**src/rtl/jh_mem_arb_pkg.sv**
```systemverilog
// Shared types for the single-port SRAM arbiter: read-tracking FSM states
// and the requester id carried from grant to response.
package jh_mem_arb_pkg;

  typedef enum logic [1:0] {
    IDLE = 2'd0,
    RD   = 2'd1,
    RSP  = 2'd2
  } rd_state_t;

  typedef logic req_id_t;

  localparam int NUM_REQ = 2;

endpackage

```
**src/rtl/jh_mem_req_if.sv**
```systemverilog
// One requester port of the SRAM arbiter: request channel plus read-response channel.
interface jh_mem_req_if #(
  parameter int ADDR_WIDTH = 16,
  parameter int DATA_WIDTH = 32
);

  // Request moves when valid && ready in the same cycle; ready may depend on
  // valid. Read response moves when rvalid && rready; rdata is held until then.
  logic                  valid;
  logic                  ready;
  logic                  we;
  logic [DATA_WIDTH-1:0] bit_en;
  logic [ADDR_WIDTH-1:0] addr;
  logic [DATA_WIDTH-1:0] wdata;
  logic                  rvalid;
  logic [DATA_WIDTH-1:0] rdata;
  logic                  rready;

  modport master (
    output valid, we, bit_en, addr, wdata, rready,
    input  ready, rvalid, rdata
  );

  modport slave (
    input  valid, we, bit_en, addr, wdata, rready,
    output ready, rvalid, rdata
  );

endinterface

```
**src/rtl/jh_rr_arb2.sv**
```systemverilog
// Two-input round-robin picker; the pointer moves past the winner only
// when advance is asserted and something is granted.
module jh_rr_arb2
  import jh_mem_arb_pkg::*;
(
  input  logic       clk,
  input  logic       rst_b,
  input  logic [1:0] req,
  input  logic       adv,
  output logic [1:0] gnt
);

  req_id_t prio_q;

  always_comb begin
    gnt = 2'b00;
    if (prio_q == 1'b0) begin
      if (req[0])      gnt = 2'b01;
      else if (req[1]) gnt = 2'b10;
    end else begin
      if (req[1])      gnt = 2'b10;
      else if (req[0]) gnt = 2'b01;
    end
  end

  // Winner 0 hands priority to 1 and vice versa.
  always_ff @(posedge clk) begin
    if (!rst_b) begin
      prio_q <= 1'b0;
    end else if (adv && (gnt != 2'b00)) begin
      prio_q <= gnt[0];
    end
  end

endmodule

```
**src/rtl/jh_mem_1p_arb.sv**
```systemverilog
// Two-requester arbiter for a single-port SRAM with one-cycle read latency.
// Writes finish at grant; one read at a time is tracked through IDLE/RD/RSP.
module jh_mem_1p_arb
  import jh_mem_arb_pkg::*;
#(
  parameter int ADDR_WIDTH = 16,
  parameter int DATA_WIDTH = 32
) (
  input  logic                  clk,
  input  logic                  rst_b,
  jh_mem_req_if.slave           req0,
  jh_mem_req_if.slave           req1,
  output logic                  mem_re,
  output logic                  mem_we,
  output logic [DATA_WIDTH-1:0] mem_bit_en,
  output logic [DATA_WIDTH-1:0] mem_wdata,
  output logic [ADDR_WIDTH-1:0] mem_addr,
  input  logic [DATA_WIDTH-1:0] mem_rdata,
  output rd_state_t             state_dbg
);

  rd_state_t             state_q, state_d;
  req_id_t               pend_id_q, pend_id_d;
  req_id_t               owner_q, owner_d;
  logic [DATA_WIDTH-1:0] rdata_q, rdata_d;

  logic       rvalid0, rvalid1;
  logic       rsp_accept;
  logic       rd_ok;
  logic [1:0] elig;
  logic [1:0] gnt;
  logic       gnt_we;
  logic       rd_gnt;
  req_id_t    gnt_id;

  assign rvalid0    = rst_b && (state_q == RSP) && (owner_q == 1'b0);
  assign rvalid1    = rst_b && (state_q == RSP) && (owner_q == 1'b1);
  assign rsp_accept = (rvalid0 && req0.rready) || (rvalid1 && req1.rready);

  // A read may start only when no read is outstanding, or when the held
  // response leaves in this very cycle.
  assign rd_ok   = (state_q == IDLE) || rsp_accept;
  assign elig[0] = rst_b && req0.valid && (req0.we || rd_ok);
  assign elig[1] = rst_b && req1.valid && (req1.we || rd_ok);

  jh_rr_arb2 u_rr_arb2 (
    .clk   (clk),
    .rst_b (rst_b),
    .req   (elig),
    .adv   (|elig),
    .gnt   (gnt)
  );

  assign gnt_id = gnt[1];
  assign gnt_we = gnt[1] ? req1.we : req0.we;
  assign rd_gnt = (gnt != 2'b00) && !gnt_we;

  assign req0.ready = gnt[0];
  assign req1.ready = gnt[1];

  always_comb begin
    mem_re     = 1'b0;
    mem_we     = 1'b0;
    mem_addr   = '0;
    mem_bit_en = '0;
    mem_wdata  = '0;
    if (gnt[0]) begin
      mem_re     = !req0.we;
      mem_we     = req0.we;
      mem_addr   = req0.addr;
      mem_bit_en = req0.bit_en;
      mem_wdata  = req0.wdata;
    end else if (gnt[1]) begin
      mem_re     = !req1.we;
      mem_we     = req1.we;
      mem_addr   = req1.addr;
      mem_bit_en = req1.bit_en;
      mem_wdata  = req1.wdata;
    end
  end

  always_comb begin
    state_d   = state_q;
    pend_id_d = pend_id_q;
    owner_d   = owner_q;
    rdata_d   = rdata_q;
    case (state_q)
      IDLE: begin
        if (rd_gnt) begin
          state_d   = RD;
          pend_id_d = gnt_id;
        end
      end
      RD: begin
        state_d = RSP;
        rdata_d = mem_rdata;
        owner_d = pend_id_q;
      end
      RSP: begin
        if (rsp_accept) begin
          if (rd_gnt) begin
            state_d   = RD;
            pend_id_d = gnt_id;
          end else begin
            state_d = IDLE;
          end
        end
      end
      default: state_d = IDLE;
    endcase
  end

  always_ff @(posedge clk) begin
    if (!rst_b) begin
      state_q   <= IDLE;
      pend_id_q <= 1'b0;
      owner_q   <= 1'b0;
      rdata_q   <= '0;
    end else begin
      state_q   <= state_d;
      pend_id_q <= pend_id_d;
      owner_q   <= owner_d;
      rdata_q   <= rdata_d;
    end
  end

  assign req0.rvalid = rvalid0;
  assign req1.rvalid = rvalid1;
  assign req0.rdata  = rvalid0 ? rdata_q : '0;
  assign req1.rdata  = rvalid1 ? rdata_q : '0;
  assign state_dbg   = state_q;

endmodule

```
**src/flat_wrapper.sv**
```systemverilog
// flat-port wrapper written by rule: the top's interface ports become plain ports
module jh_mem_1p_arb_flat import jh_mem_arb_pkg::*;
#(
  parameter int ADDR_WIDTH = 16,
  parameter int DATA_WIDTH = 32
)
  (clk, rst_b, mem_re, mem_we, mem_bit_en, mem_wdata, mem_addr, mem_rdata, state_dbg, req0_valid, req0_we, req0_bit_en, req0_addr, req0_wdata, req0_rready, req0_ready, req0_rvalid, req0_rdata, req1_valid, req1_we, req1_bit_en, req1_addr, req1_wdata, req1_rready, req1_ready, req1_rvalid, req1_rdata);
  jh_mem_req_if #(.ADDR_WIDTH(ADDR_WIDTH), .DATA_WIDTH(DATA_WIDTH)) req0_i ();
  jh_mem_req_if #(.ADDR_WIDTH(ADDR_WIDTH), .DATA_WIDTH(DATA_WIDTH)) req1_i ();
  input  logic clk;
  input  logic rst_b;
  output logic mem_re;
  output logic mem_we;
  output logic [DATA_WIDTH-1:0] mem_bit_en;
  output logic [DATA_WIDTH-1:0] mem_wdata;
  output logic [ADDR_WIDTH-1:0] mem_addr;
  input  logic [DATA_WIDTH-1:0] mem_rdata;
  output rd_state_t state_dbg;
  input wire logic [$bits(req0_i.valid)-1:0] req0_valid;
  input wire logic [$bits(req0_i.we)-1:0] req0_we;
  input wire logic [$bits(req0_i.bit_en)-1:0] req0_bit_en;
  input wire logic [$bits(req0_i.addr)-1:0] req0_addr;
  input wire logic [$bits(req0_i.wdata)-1:0] req0_wdata;
  input wire logic [$bits(req0_i.rready)-1:0] req0_rready;
  output wire logic [$bits(req0_i.ready)-1:0] req0_ready;
  output wire logic [$bits(req0_i.rvalid)-1:0] req0_rvalid;
  output wire logic [$bits(req0_i.rdata)-1:0] req0_rdata;
  input wire logic [$bits(req1_i.valid)-1:0] req1_valid;
  input wire logic [$bits(req1_i.we)-1:0] req1_we;
  input wire logic [$bits(req1_i.bit_en)-1:0] req1_bit_en;
  input wire logic [$bits(req1_i.addr)-1:0] req1_addr;
  input wire logic [$bits(req1_i.wdata)-1:0] req1_wdata;
  input wire logic [$bits(req1_i.rready)-1:0] req1_rready;
  output wire logic [$bits(req1_i.ready)-1:0] req1_ready;
  output wire logic [$bits(req1_i.rvalid)-1:0] req1_rvalid;
  output wire logic [$bits(req1_i.rdata)-1:0] req1_rdata;
  assign req0_i.valid = req0_valid;
  assign req0_i.we = req0_we;
  assign req0_i.bit_en = req0_bit_en;
  assign req0_i.addr = req0_addr;
  assign req0_i.wdata = req0_wdata;
  assign req0_i.rready = req0_rready;
  assign req0_ready = req0_i.ready;
  assign req0_rvalid = req0_i.rvalid;
  assign req0_rdata = req0_i.rdata;
  assign req1_i.valid = req1_valid;
  assign req1_i.we = req1_we;
  assign req1_i.bit_en = req1_bit_en;
  assign req1_i.addr = req1_addr;
  assign req1_i.wdata = req1_wdata;
  assign req1_i.rready = req1_rready;
  assign req1_ready = req1_i.ready;
  assign req1_rvalid = req1_i.rvalid;
  assign req1_rdata = req1_i.rdata;
  jh_mem_1p_arb #(.ADDR_WIDTH(ADDR_WIDTH), .DATA_WIDTH(DATA_WIDTH)) u_core (.clk(clk), .rst_b(rst_b), .req0(req0_i), .req1(req1_i), .mem_re(mem_re), .mem_we(mem_we), .mem_bit_en(mem_bit_en), .mem_wdata(mem_wdata), .mem_addr(mem_addr), .mem_rdata(mem_rdata), .state_dbg(state_dbg));
endmodule
```
**config.mk**
```make
export PLATFORM = ihp-sg13g2
export DESIGN_NAME = jh_mem_1p_arb_flat
export DESIGN_NICKNAME = d
export VERILOG_FILES = /design/src/rtl/jh_mem_arb_pkg.sv /design/src/rtl/jh_mem_req_if.sv /design/src/rtl/jh_rr_arb2.sv /design/src/rtl/jh_mem_1p_arb.sv /design/src/flat_wrapper.sv
export SDC_FILE = /design/constraint.sdc
export NUM_CORES = 1
export LEC_CHECK = 0
export BUFFER_PORTS_ARGS = -buffer_cell sg13g2_buf_2
export CAP_MARGIN = 20
export CORE_MARGIN = 17
export CORE_UTILIZATION = 35
export CTS_CLUSTER_DIAMETER = 30
export CTS_CLUSTER_SIZE = 7
export DETAILED_ROUTE_END_ITERATION = 8
export GPL_ROUTABILITY_DRIVEN = 0
export PLACE_DENSITY = 0.72
export SLEW_MARGIN = 25
export SYNTH_ARGS = -nofsm -noshare
export SYNTH_HDL_FRONTEND = slang
export SYNTH_SLANG_ARGS = --single-unit
export TNS_END_PERCENT = 1
```
**constraint.sdc**
```tcl
create_clock -name clk -period 2.55 [get_ports clk]
set_input_delay 0.255 -clock clk [delete_from_list [all_inputs] [get_ports clk]]
set_output_delay 0.255 -clock clk [all_outputs]
set_load 0.005 [all_outputs]
```
**ihp-sg13g2_excerpts/config.mk**
```make
# Excerpt of ihp-sg13g2/config.mk
# The design's config.mk overrides what is set with ?=.
export DONT_USE_CELLS += \
sg13g2_lgcp_1 \
sg13g2_sighold \
sg13g2_slgcp_1 \
sg13g2_dfrbp_2
export CORE_MARGIN ?= 17.5
export PLACE_DENSITY ?= 0.65
export MIN_ROUTING_LAYER    ?= Metal2
export MAX_ROUTING_LAYER    ?= Metal5
```
**ihp-sg13g2_excerpts/tech.lef**
```lef
# Excerpt of ihp-sg13g2/lef/sg13g2_tech.lef
LAYER Metal2
  TYPE ROUTING ;
  DIRECTION VERTICAL ;
  PITCH 0.48 ;
  WIDTH 0.20 ;
END Metal2
LAYER Metal3
  TYPE ROUTING ;
  DIRECTION HORIZONTAL ;
  PITCH 0.42 ;
  WIDTH 0.20 ;
END Metal3
LAYER Metal4
  TYPE ROUTING ;
  DIRECTION VERTICAL ;
  PITCH 0.48 ;
  WIDTH 0.20 ;
END Metal4
LAYER Metal5
  TYPE ROUTING ;
  DIRECTION HORIZONTAL ;
  PITCH 0.42 ;
  WIDTH 0.20 ;
END Metal5
# Excerpt of ihp-sg13g2/lef/sg13g2_stdcell.lef
SITE CoreSite
  CLASS CORE ;
  SIZE 0.48 BY 3.78 ;
END CoreSite
```
**ihp-sg13g2_excerpts/setRC.tcl**
```tcl
# Excerpt of ihp-sg13g2/setRC.tcl
# kohm/um and pF/um, for estimates until the routed wires are extracted.
set_layer_rc -layer Metal2 -resistance 2.53519E-03 -capacitance 1.69121E-04
set_layer_rc -layer Metal3 -resistance 1.54329E-03 -capacitance 1.82832E-04
set_layer_rc -layer Metal4 -resistance 6.31424E-04 -capacitance 1.66454E-04
set_layer_rc -layer Metal5 -resistance 6.84051E-04 -capacitance 8.57431E-05
set_wire_rc -signal -resistance 2.07259E-03 -capacitance 1.73072E-04
set_wire_rc -clock -resistance 2.48603E-03 -capacitance 1.44812E-04
```
**ihp-sg13g2_excerpts/cells.lib**
```liberty
/* Parts of the Liberty data used for synthesis and timing (excerpt, values as in the source).
   Cells: for some kinds of gate, the type with the most instances after synthesis (run 1). Some
   cells of the worst setup path after synthesis (run 1) are included. Some of that path's arcs have
   their delay table, in full. Of an arc's conditions, only those that set its delay on the path are
   kept. Everything else is left out. */
/* ihp-sg13g2/lib/sg13g2_stdcell_typ_1p20V_25C.lib */
library (sg13g2_stdcell_typ_1p20V_25C) {
  delay_model : table_lookup;
  capacitive_load_unit (1,pf);
  leakage_power_unit : "1pW";
  time_unit : "1ns";
  voltage_unit : "1V";
  nom_temperature : 25;
  nom_voltage : 1.2;
  operating_conditions (sg13g2_stdcell_typ_1p20V_25C) {
    process : 1;
    temperature : 25;
    voltage : 1.2;
  }
  lu_table_template (TIMING_DELAY_7x7ds1) {
    variable_1 : input_net_transition;
    variable_2 : total_output_net_capacitance;
  }
  cell (sg13g2_and2_1) {
    area : 9.072;
    cell_leakage_power : 137.61;
    pin (X) {
      direction : "output";
      function : "(A*B)";
    }
    pin (A) {
      direction : "input";
      capacitance : 0.00254256;
    }
    pin (B) {
      direction : "input";
      capacitance : 0.00253612;
    }
  }
  cell (sg13g2_dfrbpq_1) {
    area : 48.9888;
    cell_leakage_power : 510.516;
    pin (Q) {
      direction : "output";
      function : "IQ";
    }
    pin (CLK) {
      direction : "input";
      capacitance : 0.00276968;
    }
    pin (D) {
      direction : "input";
      capacitance : 0.00141962;
    }
    pin (RESET_B) {
      direction : "input";
      capacitance : 0.00508666;
    }
    ff (IQ,IQN) {
      clear : "RESET_B'";
      clocked_on : "CLK";
      next_state : "D";
    }
  }
  cell (sg13g2_inv_1) {
    area : 5.4432;
    cell_leakage_power : 63.0032;
    pin (Y) {
      direction : "output";
      function : "!(A)";
    }
    pin (A) {
      direction : "input";
      capacitance : 0.00286745;
    }
  }
  cell (sg13g2_mux2_2) {
    area : 19.9584;
    pin (X) {
      direction : "output";
      function : "(!S*A0)+(S*A1)";
      timing () {
        related_pin : "S";
        timing_sense : negative_unate;
        timing_type : combinational;
        when : "(A0 * !A1)";
        cell_fall (TIMING_DELAY_7x7ds1) {
          index_1 ("0.0186, 0.0966, 0.174, 0.3294, 0.6408, 1.263, 2.5074");
          index_2 ("0.001, 0.0468, 0.078, 0.1296, 0.216, 0.36, 0.6");
          values ( \
            "0.15996, 0.238554, 0.27659, 0.335951, 0.43254, 0.592519, 0.858846", \
            "0.193317, 0.272163, 0.310003, 0.369416, 0.466192, 0.626262, 0.892759", \
            "0.214624, 0.293276, 0.331283, 0.390525, 0.48729, 0.647503, 0.913652", \
            "0.245266, 0.323874, 0.36169, 0.42102, 0.517797, 0.677954, 0.944068", \
            "0.28999, 0.36845, 0.406695, 0.465923, 0.56268, 0.722743, 0.98889", \
            "0.352524, 0.431608, 0.469421, 0.528779, 0.62552, 0.785975, 1.05203", \
            "0.437078, 0.517357, 0.555379, 0.61486, 0.71183, 0.872073, 1.13843" \
          );
        }
      }
    }
    pin (A0) {
      direction : "input";
      capacitance : 0.00277208;
    }
    pin (A1) {
      direction : "input";
      capacitance : 0.00287527;
    }
    pin (S) {
      direction : "input";
      capacitance : 0.00504218;
    }
  }
  cell (sg13g2_nand2_1) {
    area : 7.2576;
    cell_leakage_power : 81.2456;
    pin (Y) {
      direction : "output";
      function : "!(A*B)";
    }
    pin (A) {
      direction : "input";
      capacitance : 0.00288593;
    }
    pin (B) {
      direction : "input";
      capacitance : 0.00297812;
    }
  }
  cell (sg13g2_nand2b_2) {
    area : 14.5152;
    pin (Y) {
      direction : "output";
      function : "!(!A_N*B)";
      timing () {
        related_pin : "A_N";
        timing_sense : positive_unate;
        timing_type : combinational;
        cell_fall (TIMING_DELAY_7x7ds1) {
          index_1 ("0.0186, 0.0966, 0.174, 0.3294, 0.6408, 1.263, 2.5074");
          index_2 ("0.001, 0.0468, 0.078, 0.1296, 0.216, 0.36, 0.6");
          values ( \
            "0.0842136, 0.188233, 0.254974, 0.364938, 0.548765, 0.855287, 1.36588", \
            "0.122387, 0.226631, 0.293458, 0.40356, 0.587554, 0.894106, 1.40512", \
            "0.148539, 0.254066, 0.320917, 0.431082, 0.615266, 0.92166, 1.43262", \
            "0.18721, 0.295218, 0.362141, 0.472347, 0.656424, 0.963047, 1.47398", \
            "0.240283, 0.354225, 0.421262, 0.53126, 0.715459, 1.02227, 1.53309", \
            "0.305728, 0.43165, 0.497936, 0.608675, 0.79228, 1.09934, 1.60973", \
            "0.386684, 0.53154, 0.601177, 0.71073, 0.894434, 1.20021, 1.71059" \
          );
        }
      }
    }
    pin (A_N) {
      direction : "input";
      capacitance : 0.00219968;
    }
    pin (B) {
      direction : "input";
      capacitance : 0.00561566;
    }
  }
  cell (sg13g2_o21ai_1) {
    area : 9.072;
    cell_leakage_power : 126.64;
    pin (Y) {
      direction : "output";
      function : "!((A1+A2)*B1)";
      timing () {
        related_pin : "A2";
        timing_sense : negative_unate;
        timing_type : combinational;
        cell_rise (TIMING_DELAY_7x7ds1) {
          index_1 ("0.0186, 0.0966, 0.174, 0.3294, 0.6408, 1.263, 2.5074");
          index_2 ("0.001, 0.0234, 0.039, 0.0648, 0.108, 0.18, 0.3");
          values ( \
            "0.0584838, 0.216364, 0.323736, 0.501108, 0.797254, 1.29094, 2.11355", \
            "0.0878974, 0.251992, 0.359716, 0.537206, 0.834034, 1.32767, 2.1505", \
            "0.108542, 0.286795, 0.394957, 0.572486, 0.869307, 1.3633, 2.186", \
            "0.138326, 0.351492, 0.466028, 0.646014, 0.942668, 1.43697, 2.25916", \
            "0.182284, 0.454787, 0.590403, 0.787454, 1.09313, 1.58775, 2.4096", \
            "0.246029, 0.602823, 0.773941, 1.01491, 1.36082, 1.8818, 2.7062", \
            "0.341258, 0.812032, 1.03885, 1.34698, 1.78162, 2.39048, 3.28783" \
          );
        }
      }
    }
    pin (A1) {
      direction : "input";
      capacitance : 0.00337155;
    }
    pin (A2) {
      direction : "input";
      capacitance : 0.0033406;
    }
    pin (B1) {
      direction : "input";
      capacitance : 0.00320963;
    }
  }
}
```
### Word-level counts from Yosys, hierarchy flattened

Index checks and enable logic that the tools add are counted.
W data, S select, Z words.

* register bits: 37
* input bits: 200
* output and inout port bits: 152

* equal/unequal tests: 4
* muxes and demuxes: 25
* bitwise operators: 1
* reductions and logical operators: 24

Operator list (count)
* $mux W32: 6
* $mux W16: 2
* $mux W2: 6
* $logic_and A1 B1 Y1: 11
* $mux W1: 9
* $pmux W2 S3: 1
* $logic_or A1 B1 Y1: 4
* $ne A2 B1 Y1 const B: 2
* $reduce_and A2 Y1: 2
* $reduce_bool A2 Y1: 2
* $logic_not A1 Y1: 3
* $eq A2 B1 Y1 const B: 1
* $eq A2 B2 Y1 const B: 1
* $logic_not A2 Y1: 1
* $pmux W1 S2: 1
* $reduce_or A2 Y1: 1
* $not A1 Y1: 1

### Depth between registers and ports, before layout

Gate-level depths: netlist (run 1).

* word-level depth: 17
* mapped depth: 10
* mapped depth without buffers: 5

### Cells and area by module

Synthesis (run 1) repeated with hierarchy kept, for this count alone.

* cells, all modules: 405
* area, all modules: 5394.7 um^2

By module, submodules not included
* jh_mem_1p_arb: instances 1, cells an instance 395, area each 5273.1 um^2, sequential area each 1763.6 um^2
* jh_rr_arb2: instances 1, cells an instance 10, area each 121.6 um^2, sequential area each 49.0 um^2

### Worst setup path before layout (run 1)

OpenSTA, ideal clock, no wires.

* kind: register to output
* from: reg u_core.owner_q
* to: out mem_addr[0]
* data arrival time: 1029 ps
* data required time: 2295 ps
* setup slack: 1266 ps
* stages on the path, launching flop included: 8
* buffers on the path: 2
* cell sequence: dfrbpq_1 > mux2_2 > a22oi_1 > a21oi_1 > nand2b_2 > buf_16 > buf_16 > o21ai_1

* cells in the longest elaborated chain, start to end: 12
* elaborated cells between the ends (all ways): 18

RTL lines
* start: declaration: line jh_mem_1p_arb.sv:24 `req_id_t owner_q, owner_d;`
* start signal: assignment: line jh_mem_1p_arb.sv:122 `owner_q <= owner_d;`
* $not A1 Y1: line jh_mem_1p_arb.sv:36 `assign rvalid0 = rst_b && (state_q == RSP) && (owner_q == 1'b0);`
* $logic_and A1 B1 Y1: line jh_mem_1p_arb.sv:36
* $logic_and A1 B1 Y1: line jh_mem_1p_arb.sv:38 `assign rsp_accept = (rvalid0 && req0.rready) || (rvalid1 && req1.rready);`
* $logic_or A1 B1 Y1 (*): line jh_mem_1p_arb.sv:38
* $logic_or A1 B1 Y1 (*): line jh_mem_1p_arb.sv:42 `assign rd_ok = (state_q == IDLE) || rsp_accept;`
* $logic_or A1 B1 Y1: line jh_mem_1p_arb.sv:44 `assign elig[1] = rst_b && req1.valid && (req1.we || rd_ok);`
* $logic_and A1 B1 Y1: line jh_mem_1p_arb.sv:44
* $mux W2: line jh_rr_arb2.sv:19 `else if (req[1]) gnt = 2'b10;`
* $mux W2: line jh_rr_arb2.sv:18 `if (req[0]) gnt = 2'b01;`
* $mux W2 (*): line jh_rr_arb2.sv:17 `if (prio_q == 1'b0) begin`
* $mux W16: line jh_mem_1p_arb.sv:73 `end else if (gnt[1]) begin`
* $mux W16 (*): line jh_mem_1p_arb.sv:67 `if (gnt[0]) begin`
* end: declaration: line flat_wrapper.sv:16 `output logic [ADDR_WIDTH-1:0] mem_addr;`

Every way passes the cells marked *; elsewhere a longest branch is shown, timed or not.

### Worst setup path in the final report (run 1)

* from: reg u_core.owner_q
* to: out mem_bit_en[9]

* cells in the longest elaborated chain, start to end: 12
* elaborated cells between the ends (all ways): 18

RTL lines
* $not A1 Y1: line jh_mem_1p_arb.sv:36
* $logic_and A1 B1 Y1: line jh_mem_1p_arb.sv:36
* $logic_and A1 B1 Y1: line jh_mem_1p_arb.sv:38
* $logic_or A1 B1 Y1 (*): line jh_mem_1p_arb.sv:38
* $logic_or A1 B1 Y1 (*): line jh_mem_1p_arb.sv:42
* $logic_or A1 B1 Y1: line jh_mem_1p_arb.sv:44
* $logic_and A1 B1 Y1: line jh_mem_1p_arb.sv:44
* $mux W2: line jh_rr_arb2.sv:19
* $mux W2: line jh_rr_arb2.sv:18
* $mux W2 (*): line jh_rr_arb2.sv:17
* $mux W32: line jh_mem_1p_arb.sv:73
* $mux W32 (*): line jh_mem_1p_arb.sv:67
* end: declaration: line flat_wrapper.sv:14 `output logic [DATA_WIDTH-1:0] mem_bit_en;`

Marks and branches as above.

### Use of the excerpt's cells after synthesis (run 1)

Cells by type
* and2_1: count 101, area of all instances 916.3 um^2
* inv_1: count 86, area of all instances 468.1 um^2
* o21ai_1: count 85, area of all instances 771.1 um^2
* nand2_1: count 83, area of all instances 602.4 um^2
* dfrbpq_1: count 37, area of all instances 1812.6 um^2
* mux2_2: count 2, area of all instances 39.9 um^2
* nand2b_2: count 1, area of all instances 14.5 um^2
* other types (19): count 95, area of all instances 1602.0 um^2
* total: count 490, area of all instances 6226.9 um^2

### Slew, load and delay along the worst setup path after synthesis (run 1)

OpenSTA, ideal clock, no wires.

* kind: register to output
* launch clock arrival: 0.0000 ns

Arc by arc
* dfrbpq_1: timing arc CLK to Q, edges rise to rise, slew at the input 0.0000 ns, fanout 4, output load 0.0161 pF, cell delay 0.1913 ns
* mux2_2: timing arc S to X, edges rise to fall, slew at the input 0.0752 ns, fanout 4, output load 0.0109 pF, cell delay 0.2012 ns
* a22oi_1: timing arc B1 to Y, edges fall to rise, slew at the input 0.0481 ns, fanout 4, output load 0.0120 pF, cell delay 0.1346 ns
* a21oi_1: timing arc A2 to Y, edges rise to fall, slew at the input 0.1412 ns, fanout 1, output load 0.0022 pF, cell delay 0.0892 ns
* nand2b_2: timing arc A_N to Y, edges fall to fall, slew at the input 0.0480 ns, fanout 1, output load 0.0168 pF, cell delay 0.1344 ns
* buf_16: timing arc A to X, edges fall to fall, slew at the input 0.0665 ns, fanout 9, output load 0.1373 pF, cell delay 0.1104 ns
* buf_16: timing arc A to X, edges fall to fall, slew at the input 0.0425 ns, fanout 10, output load 0.0315 pF, cell delay 0.0799 ns
* o21ai_1: timing arc A2 to Y, edges fall to rise, slew at the input 0.0227 ns, fanout 1, output load 0.0050 pF, cell delay 0.0883 ns

* data arrival time: 1.0293 ns
* data required time: 2.2950 ns
* setup slack: 1.2657 ns

==> results.md, run 1 <==
- Crit path cell chain: mux2_2 > or3_1 > a221oi_1 > buf_4 > buf_1 > buf_2 > buf_1 > nand2_1 > o21ai_1 > buf_2
- Critical path peak fanout: 8
- Pre-CTS WS: 0.652 ns
- Sink Count: 37
- Critical Path Start Type: register
- Worst VDD drop: 1390 uV
- Total negative slack: 0 ns
- Slew at the pin with the worst max-slew slack: 0.354 ns
- Fill cells: slightly above 1000
- Area grow syn2layout: 51.3%
- Fmax: ~480 MHz
- Io pins: between 300 and 400
- Tap Cells: 0
- Total global-route track usage: around a tenth
- CP arrival: 1.82 ns
- Die Wd: 167 um
- Die area: 28000 um2
- Max clock buf depth: 2
- 1st-iter DRT viols: 148
- Sequential power share: 56.3%
- Crit-path slowest cell: dfrbpq_1
- Post-route DRC: 0
- Vias per std cell: 4.55
- Initial antenna violation count: 0
- Routed WL: between 20 and 25 mm
- Type of the worst setup path: reg2out
- Vias in the first global route: 4296
- Max-slew headroom: 85.9%
- Endpoint class of the critical path: output port
- Total CTS buffers: 9
- WP data required: between 2 and 2.5 ns
- Period Utilization, post-route: 81.2%
- Worst Clk Skew: approximately 0.0037 ns
- Number of buffers added on ports: about 350
- Library cells used by synthesis: 26
- Final worst slack: 0.480 ns
- Switching share of power: 21.5%
- RSZ-0062 raised after global routing: no
- Total power: 0.00149 W
- Net count, final: 1100
- Pwr Density: between 150 and 200 nW/um2
- Antenna cells: 0
- Worst-path clk slew: 0.04 ns
- Max-cap viol count: 0
- Multi-input gate area: between 3000 and 4000 um2
- Register Area: 1810 um2
- Grt ovf: 0
- Core Region: 17100 um2
- First-pass GRT wire length: 32.1 mm
- Status: finished, final reports clean
- Sequential element share of the synthesized area: 29.1%
- Mapped Area: about 6200 um2
- Final Hold Viols: 0
- Initial Utilization: 36.4%
- CTS tree: done
- Worst Hold Class: in2reg
- Post-DP HPWL: 20.0 mm
- Pins over their fanout limit: 0
- CTS resizes: 0
- Hold-fix buffers, CTS: 0
- Net Switching: 0.000321 W
- Leak: 535 nW
- Antenna Nets Post-Route: 0
- Routed len/inst: 24.8 um
- Vias post-DR: 4102
- Largest net degree at the start of global routing: 9
- Die Ht: 167 um
- Mean Syn Cell Area: 12.7 um2
- Ys flop type: dfrbpq_1
- Ys Warns: 1
- Synth Instances: 490
- CP peak stage delay: 0.23 ns
- FF+latch count, synth: 37
- Row Count: 34
- Period minus WS final: 2.07 ns
- Power Internal: 0.00117 W
- Max-slew violation count: 0
- Gate power share: 25.9%
- Endpoints failing setup: 0
- CTS root buffer: buf_4
- Layout cell share with drive strength beyond 1: 40.8%
- Worst-skew pair later-pin latency: 0.22 ns
- CTS HTree Levels: 3
- Clock power share: 17.7%
- DRT Pass-1 Iters: 4
- Post-CTS setup buffer count: 0
## layout make-up
type / instances / share of cell area [%]
sequential: 37 / 19.2
inverter: 87 / 5.05
clock inverter: 3 / 0.173
multi-input combinational: 329 / 33.7
tie: 37 / 2.85
clock buffer: 9 / 1.39
timing repair buffer: 399 / 37.6
## state kept, by name, indices dropped and copies added, names as in the netlist
register                 cells
u_core.rdata_q              32
u_core.state_dbg             2
u_core.owner_q               1
u_core.pend_id_q             1
u_core.u_rr_arb2.prio_q      1
## critical path, delay by kind of cell, from the launching register on
family | cells | cell delay, ns
compound gates | 2 | 0.19
mux | 1 | 0.23
flops | 1 | 0.23
buf+inv | 5 | 0.68
simple gates | 2 | 0.24
## path summary, 6_finish.rpt
path | from | endpoint | slack (ns) | cells after the start
max | u_core.owner_q | mem_bit_en[9] | 0.48 | 10
min reg2reg | u_core.pend_id_q | u_core.pend_id_q | 0.31 | 2
min | mem_rdata[14] | u_core.rdata_q[14] | 0.29 | 3
max reg2reg | u_core.state_dbg[0] | u_core.rdata_q[23] | 1.18 | 5
## power groups by stage
stage	clock (W)	sequential [W]	combinational [W]
6_report	0.000265	0.000841	0.000387
3_5_place_dp	0	0.000851	0.000387
2_1_floorplan	0	0.000845	0.000220
5_1_grt	0.000296	0.000844	0.000428
4_1_cts	0.000273	0.000841	0.000389
3_3_place_gp	0	0.000850	0.000385
## cells in the mapped netlist, types with 4 or more instances
master	count	area, um2
buf_16	9	408
o21ai_1	85	771
nor2_1	8	58.1
a21oi_1	4	36.3
nand2_1	83	602
buf_2	6	54.4
inv_1	86	468
and2_1	101	916
mux2_1	32	581
buf_1	11	79.8
buf_8	8	189
dfrbpq_1	37	1810
## placed cells by master, fill, tap and decap left out, types with 2 or more instances in the layout
cell	netlist	routed
a21oi_1	4	4
a22oi_1	3	3
and2_1	101	101
buf_1	11	45
buf_2	6	353
buf_4	2	10
dfrbpq_1	37	37
inv_1	86	89
mux2_1	32	32
mux2_2	2	2
nand2_1	83	83
nor2_1	8	8
nor2b_1	3	3
o21ai_1	85	85
tiehi	1	37
## per-layer routing
layer / wire [um] / vias up / global-route usage [%]
Metal2: 10100 / 1727 / 22.1
Metal3: 12000 / 61 / 19.6
Metal1: - / 2314 / -
Metal4: 252 / 0 / 0
Metal5: 0 / - / 0
## stage by stage
stage | std cells | hold slack, ns | util [%] | cell area [um2]
floorplan | 526 | 0.272 | - | 6490
global placement | 889 | 0.288 | 54.3 | 9270
detailed placement | 889 | 0.296 | 54.3 | 9270
CTS | 901 | 0.282 | 55.1 | 9420
global route | 901 | 0.270 | 55.1 | 9420
finish | 901 | 0.291 | 55.1 | 9420
## cell families after synthesis
group,synth area share (%)
and+or+nand+nor,27.2
buffers and inverters,19.8
AOI/OAI and AO/OA,13.7
DFF,29.1
muxes,9.97
other,0.117
No activity file was read; power rests on OpenSTA's default activity.
==> run 2, diff against run 1 <==
==> constraint.sdc (replaced) <==
create_clock -name clk -period 1.94 [get_ports clk]
set_input_delay 0.194 -clock clk [delete_from_list [all_inputs] [get_ports clk]]
set_output_delay 0.194 -clock clk [all_outputs]
set_load 0.005 [all_outputs]
==> results.md, run 2 (synthesized netlist as in run 1, its figures left out) <==
- Status: finished, final reports clean
- Commonest non-fill, non-tap cell in the layout: buf_2
- Max-cap viol count: 0
- Leak: around 520 nW
- Routed WL: 22.6 mm
- Antenna Nets Post-Route: 0
- Endpoint class of the critical path: output port
- Row Count: 34
- Worst Hold Class: in2reg
- Vias in the first global route: 4366
- Pins over their fanout limit: 0
- Top reg by flops: u_core.rdata_q
- Hold path startpoint: req0_we
- Io pins: ~350
- Type of the worst setup path: reg2out
- Final Hold Viols: 0
- WP data required: 1.75 ns
- Critical Path Start Type: register
- Max-slew violation count: 0
- CTS root buffer: buf_4
- Worst-path clk slew: 0.04 ns
- Total negative slack: 0 ns
- Slew at the pin with the worst max-slew slack: roughly 0.51 ns
- Endpoints failing setup: 0
- Sink Count: 37
- Total CTS buffers: 9
- Critical path peak fanout: 8
- Fmax: 549 MHz
- Largest register FFs: 32
- Pwr Density: around 210 nW/um2
- Utilization after layout: 56.0%
- First-pass GRT wire length: 32.2 mm
- Worst-skew pair later-pin latency: 0.22 ns
- 1st-iter DRT viols: 184
- Initial Utilization: roughly 36%
- Critical path origin: u_core.owner_q
- Antenna cells: 0
- Die Wd: 167 um
- Period Utilization, post-route: a little over nine tenths
- CTS HTree Levels: 3
- Initial antenna violation count: 0
- R2r setup slk: 0.53 ns
- Layout cell share with drive strength beyond 1: 41.6%
- Post-DP HPWL: 20.0 mm
- Worst Clk Skew: 0.00399 ns
- Tap Cells: 0
- DRT Pass-1 Iters: 4
- Period minus WS final: ~1.8 ns
- CTS tree: done
- Fill cells: 1052
- Area grow syn2layout: 53.7%
- Commonest non-fill, non-tap cells in the layout: buf_2, and2_1, inv_1, o21ai_1, nand2_1
- CP arrival: 1.63 ns
- RR Startpoint: u_core.state_dbg[0]
- RSZ-0062 raised after global routing: yes
- Routed len/inst: 24.7 um
- Die Ht: 167 um
- Max-slew headroom: 79.5%
- Vias per std cell: 4.61
- Net count, final: 1114
- Largest net degree at the start of global routing: 9
- Core Region: 17100 um2
- Die area: 28000 um2
- Post-route DRC: 0
- Hold-fix buffers, CTS: 0
- Vias post-DR: 4222
- Total global-route track usage: 10.4%
- Number of buffers added on ports: 351
- Grt ovf: 0
- Worst VDD drop: 3140 uV
- Max clock buf depth: 2
==> run 2: cell count changes in the layout (fill, tap and decap cells not counted), sizes merged <==
cell / change
buf: +14
==> run 2: worst max-delay path, cell delays in order, from the launching register on <==
cell and delay (ns):
dfrbpq_1 0.22, mux2_2 0.22, a22oi_1 0.15, a21oi_1 0.10, nand2b_2 0.18, buf_2 0.15
buf_1 0.14, o21ai_1 0.12, buf_2 0.11
==> run 2: layout make-up <==
type	count	area [um2]	area share (%)
Timing Repair Buffer	413	3690	38.6
Multi-Input combinational cell	329	3170	33.1
Sequential cell	37	1810	18.9
Inverter	87	475	4.97
Tie cell	37	269	2.81
Clock buffer	9	131	1.37
Clock inverter	3	16.3	0.171
==> run 2: final timing paths <==
kind,to,cells after the start
min reg2reg,u_core.pend_id_q,2
max reg2reg,u_core.rdata_q[1],5
max,mem_wdata[10],8
min,u_core.state_dbg[0],3
==> run 2: where the power goes <==
group | internal [W] | switching [W]
clock | 0.000175 | 0.000179
sequential | 0.00109 | 0.0000199
combinational | 0.000291 | 0.000231
total | 0.00155 | 0.000430
==> run 2: timing repair <==
action | CTS | global route
setup buffers | 0 | 7
endpoints found under the setup margin | 0 | 73
gates resized for setup | 0 | 13
==> run 2: routing by layer <==
metal	GRT usage (%)	routed length [um]
Metal4	0.0648	231
Metal5	0	0
Metal3	19.5	12100
Metal2	22.2	10200
==> run 2: per-stage QoR <==
stage | power, W | hold WS (ns) | cell area [um2] | cells | worst slack, ns
final | 0.00198 | 0.224 | 9570 | 915 | 0.120
after global routing | 0.00208 | 0.202 | 9570 | 915 | -0.0683
after CTS | 0.00198 | 0.215 | 9490 | 908 | 0.000983
after detailed placement | 0.00163 | 0.296 | 9340 | 896 | 0.266
after global placement | 0.00162 | 0.289 | 9330 | 895 | 0.332
after floorplan | 0.00140 | 0.272 | 6490 | 526 | 0.717
==> run 3, diff against run 2 <==
--- a/config.mk
+++ b/config.mk
@@ -8,12 +8,12 @@
 export BUFFER_PORTS_ARGS = -buffer_cell sg13g2_buf_2
 export CAP_MARGIN = 20
 export CORE_MARGIN = 17
-export CORE_UTILIZATION = 35
+export CORE_UTILIZATION = 41
 export CTS_CLUSTER_DIAMETER = 30
 export CTS_CLUSTER_SIZE = 7
 export DETAILED_ROUTE_END_ITERATION = 8
 export GPL_ROUTABILITY_DRIVEN = 0
-export PLACE_DENSITY = 0.72
+export PLACE_DENSITY = 0.83
 export SLEW_MARGIN = 25
 export SYNTH_ARGS = -nofsm -noshare
 export SYNTH_HDL_FRONTEND = slang
==> results.md, run 3 (synthesized netlist as in run 1, its figures left out) <==
- Metal2 usage: 24.8%
- RSZ-0062 raised after global routing: no
- Die area: 24700 um2
- Commonest non-fill, non-tap cell in the layout: buf_2
- Gr busiest metal: Metal2
- Area grow syn2layout: 52.5%
- Vias per std cell: ~4.6
- Total CTS buffers: 9
- Layout cell share with drive strength beyond 1: 40.9%
- Slew at the pin with the worst max-slew slack: 0.406 ns
- CP arrival: 1.61 ns
- Commonest non-fill, non-tap cells in the layout: buf_2, and2_1, inv_1, o21ai_1, nand2_1
- Initial antenna violation count: 0
- CTS tree: done
- Worst-skew pair later-pin latency: 0.22 ns
- Net count, final: 1109
- Utilization after layout: 63.9%
- Total global-route track usage: between 10% and 20%
- Power Internal: about 0.0015 W
- Total negative slack: 0 ns
- Largest net degree at the start of global routing: 9
- Max-slew violation count: 0
- Sequential power share: 56.1%
- Gate power share: 26.1%
- 1st-iter DRT viols: 173
- Routed WL: between 20 and 25 mm
- Switching share of power: 21.6%
- Status: finished, final reports clean
- Critical Path Start Type: register
- CTS HTree Levels: 3
- DRT Pass-1 Iters: 4
- Io pins: 352
- Clock power share: 17.8%
- Endpoints failing setup: 0
- First-pass GRT wire length: roughly 32 mm
- Net Switching: roughly 0.00043 W
- Post-route DRC: 0
- Number of buffers added on ports: 351
- Type of the worst setup path: reg2out
- Worst VDD drop: about 5700 uV
- Grt ovf: 0
- Tap Cells: 0
- Sink Count: 37
- Period Utilization, post-route: 93.0%
- Critical path peak fanout: 8
- Row Count: 32
- Leak: 396 nW
- Pwr Density: 208 nW/um2
- Die Wd: 157 um
- Period minus WS final: 1.80 ns
- Die Ht: 157 um
- Top reg by flops: u_core.rdata_q
- Antenna Nets Post-Route: 0
- Post-DP HPWL: between 15 and 20 mm
- Worst Clk Skew: between 0.003 and 0.004 ns
- Vias in the first global route: 4414
- Routed len/inst: 24.4 um
- Max-cap viol count: 0
- WP data required: approximately 1.8 ns
- Total power: slightly below 0.002 W
- Largest register FFs: 32
- Pins over their fanout limit: 0
- Metal4 GRT Util: less than 1%
- Grt Metal3 use: 21.2%
- Worst Hold Class: in2reg
- Fmax: 554 MHz
- Max-slew headroom: 83.8%
- Vias post-DR: 4200
- Max clock buf depth: 2
- Final Hold Viols: 0
- Initial Utilization: around two fifths
- Antenna cells: 0
- Core Region: 14900 um2
- CTS root buffer: buf_4
- Worst-path clk slew: 0.04 ns
- Endpoint class of the critical path: output port
==> run 3: cell count changes in the layout (fill, tap and decap cells not counted) <==
cell,before,now
buf_1,46,50
buf_2,363,356
buf_4,12,11
buf_8,1,0
==> run 3: timing repair <==
action,CTS,global route
hold endpoints to repair,0,0
setup endpoints to repair,0,66
setup buffers,0,2
resized for setup,0,2
hold buffers,0,0
==> run 3: worst paths after layout <==
path                          from                 end  slack (ns)  depth (start not counted)
setup / recovery    u_core.owner_q      mem_bit_en[29]        0.14                          9
hold / removal       mem_rdata[16]  u_core.rdata_q[16]        0.24                          3
setup reg to reg    u_core.owner_q    u_core.pend_id_q        0.59                          8
hold reg to reg   u_core.pend_id_q    u_core.pend_id_q        0.32                          2
==> run 3: routing by layer <==
metal	wire, um	vias up	part of all wire, %
Metal1	-	2331	-
Metal2	9950	1783	45
Metal3	11700	86	53
Metal4	528	0	2.4
Metal5	0	-	0
==> run 3: area by class of cell <==
cell class,instances,area [um2]
clock buffers,9,131
clock inverters,3,16.3
fillers,836,5370
inverters,87,475
multi-input cells,329,3170
flip-flops and latches,37,1810
tie cells,37,269
repair buffers,408,3620
==> run 3: power by group through the flow <==
stage,registers [W],clock network [W],logic (W)
floorplan,0.00111,0,0.000290
global placement,0.00112,0,0.000503
detailed placement,0.00112,0,0.000510
CTS,0.00111,0.000363,0.000513
global route,0.00111,0.000394,0.000568
finish,0.00111,0.000351,0.000515
==> run 3: through the flow <==
step	hold slack [ns]	worst slack, ns	cell area, um2	std cells
floorplan	0.272	0.717	6490	526
global placement	0.294	0.315	9330	896
detailed placement	0.310	0.285	9330	896
CTS	0.227	0.0357	9480	908
global route	0.224	0.0186	9500	910
finish	0.236	0.135	9500	910
==> run 3: worst max-delay path, stage by stage, from the launching register on <==
cell	delay [ns]
dfrbpq_1	0.22
mux2_2	0.21
or3_1	0.15
a221oi_1	0.14
buf_2	0.12
buf_2	0.12
buf_1	0.18
nand2_1	0.09
o21ai_1	0.05
buf_2	0.11
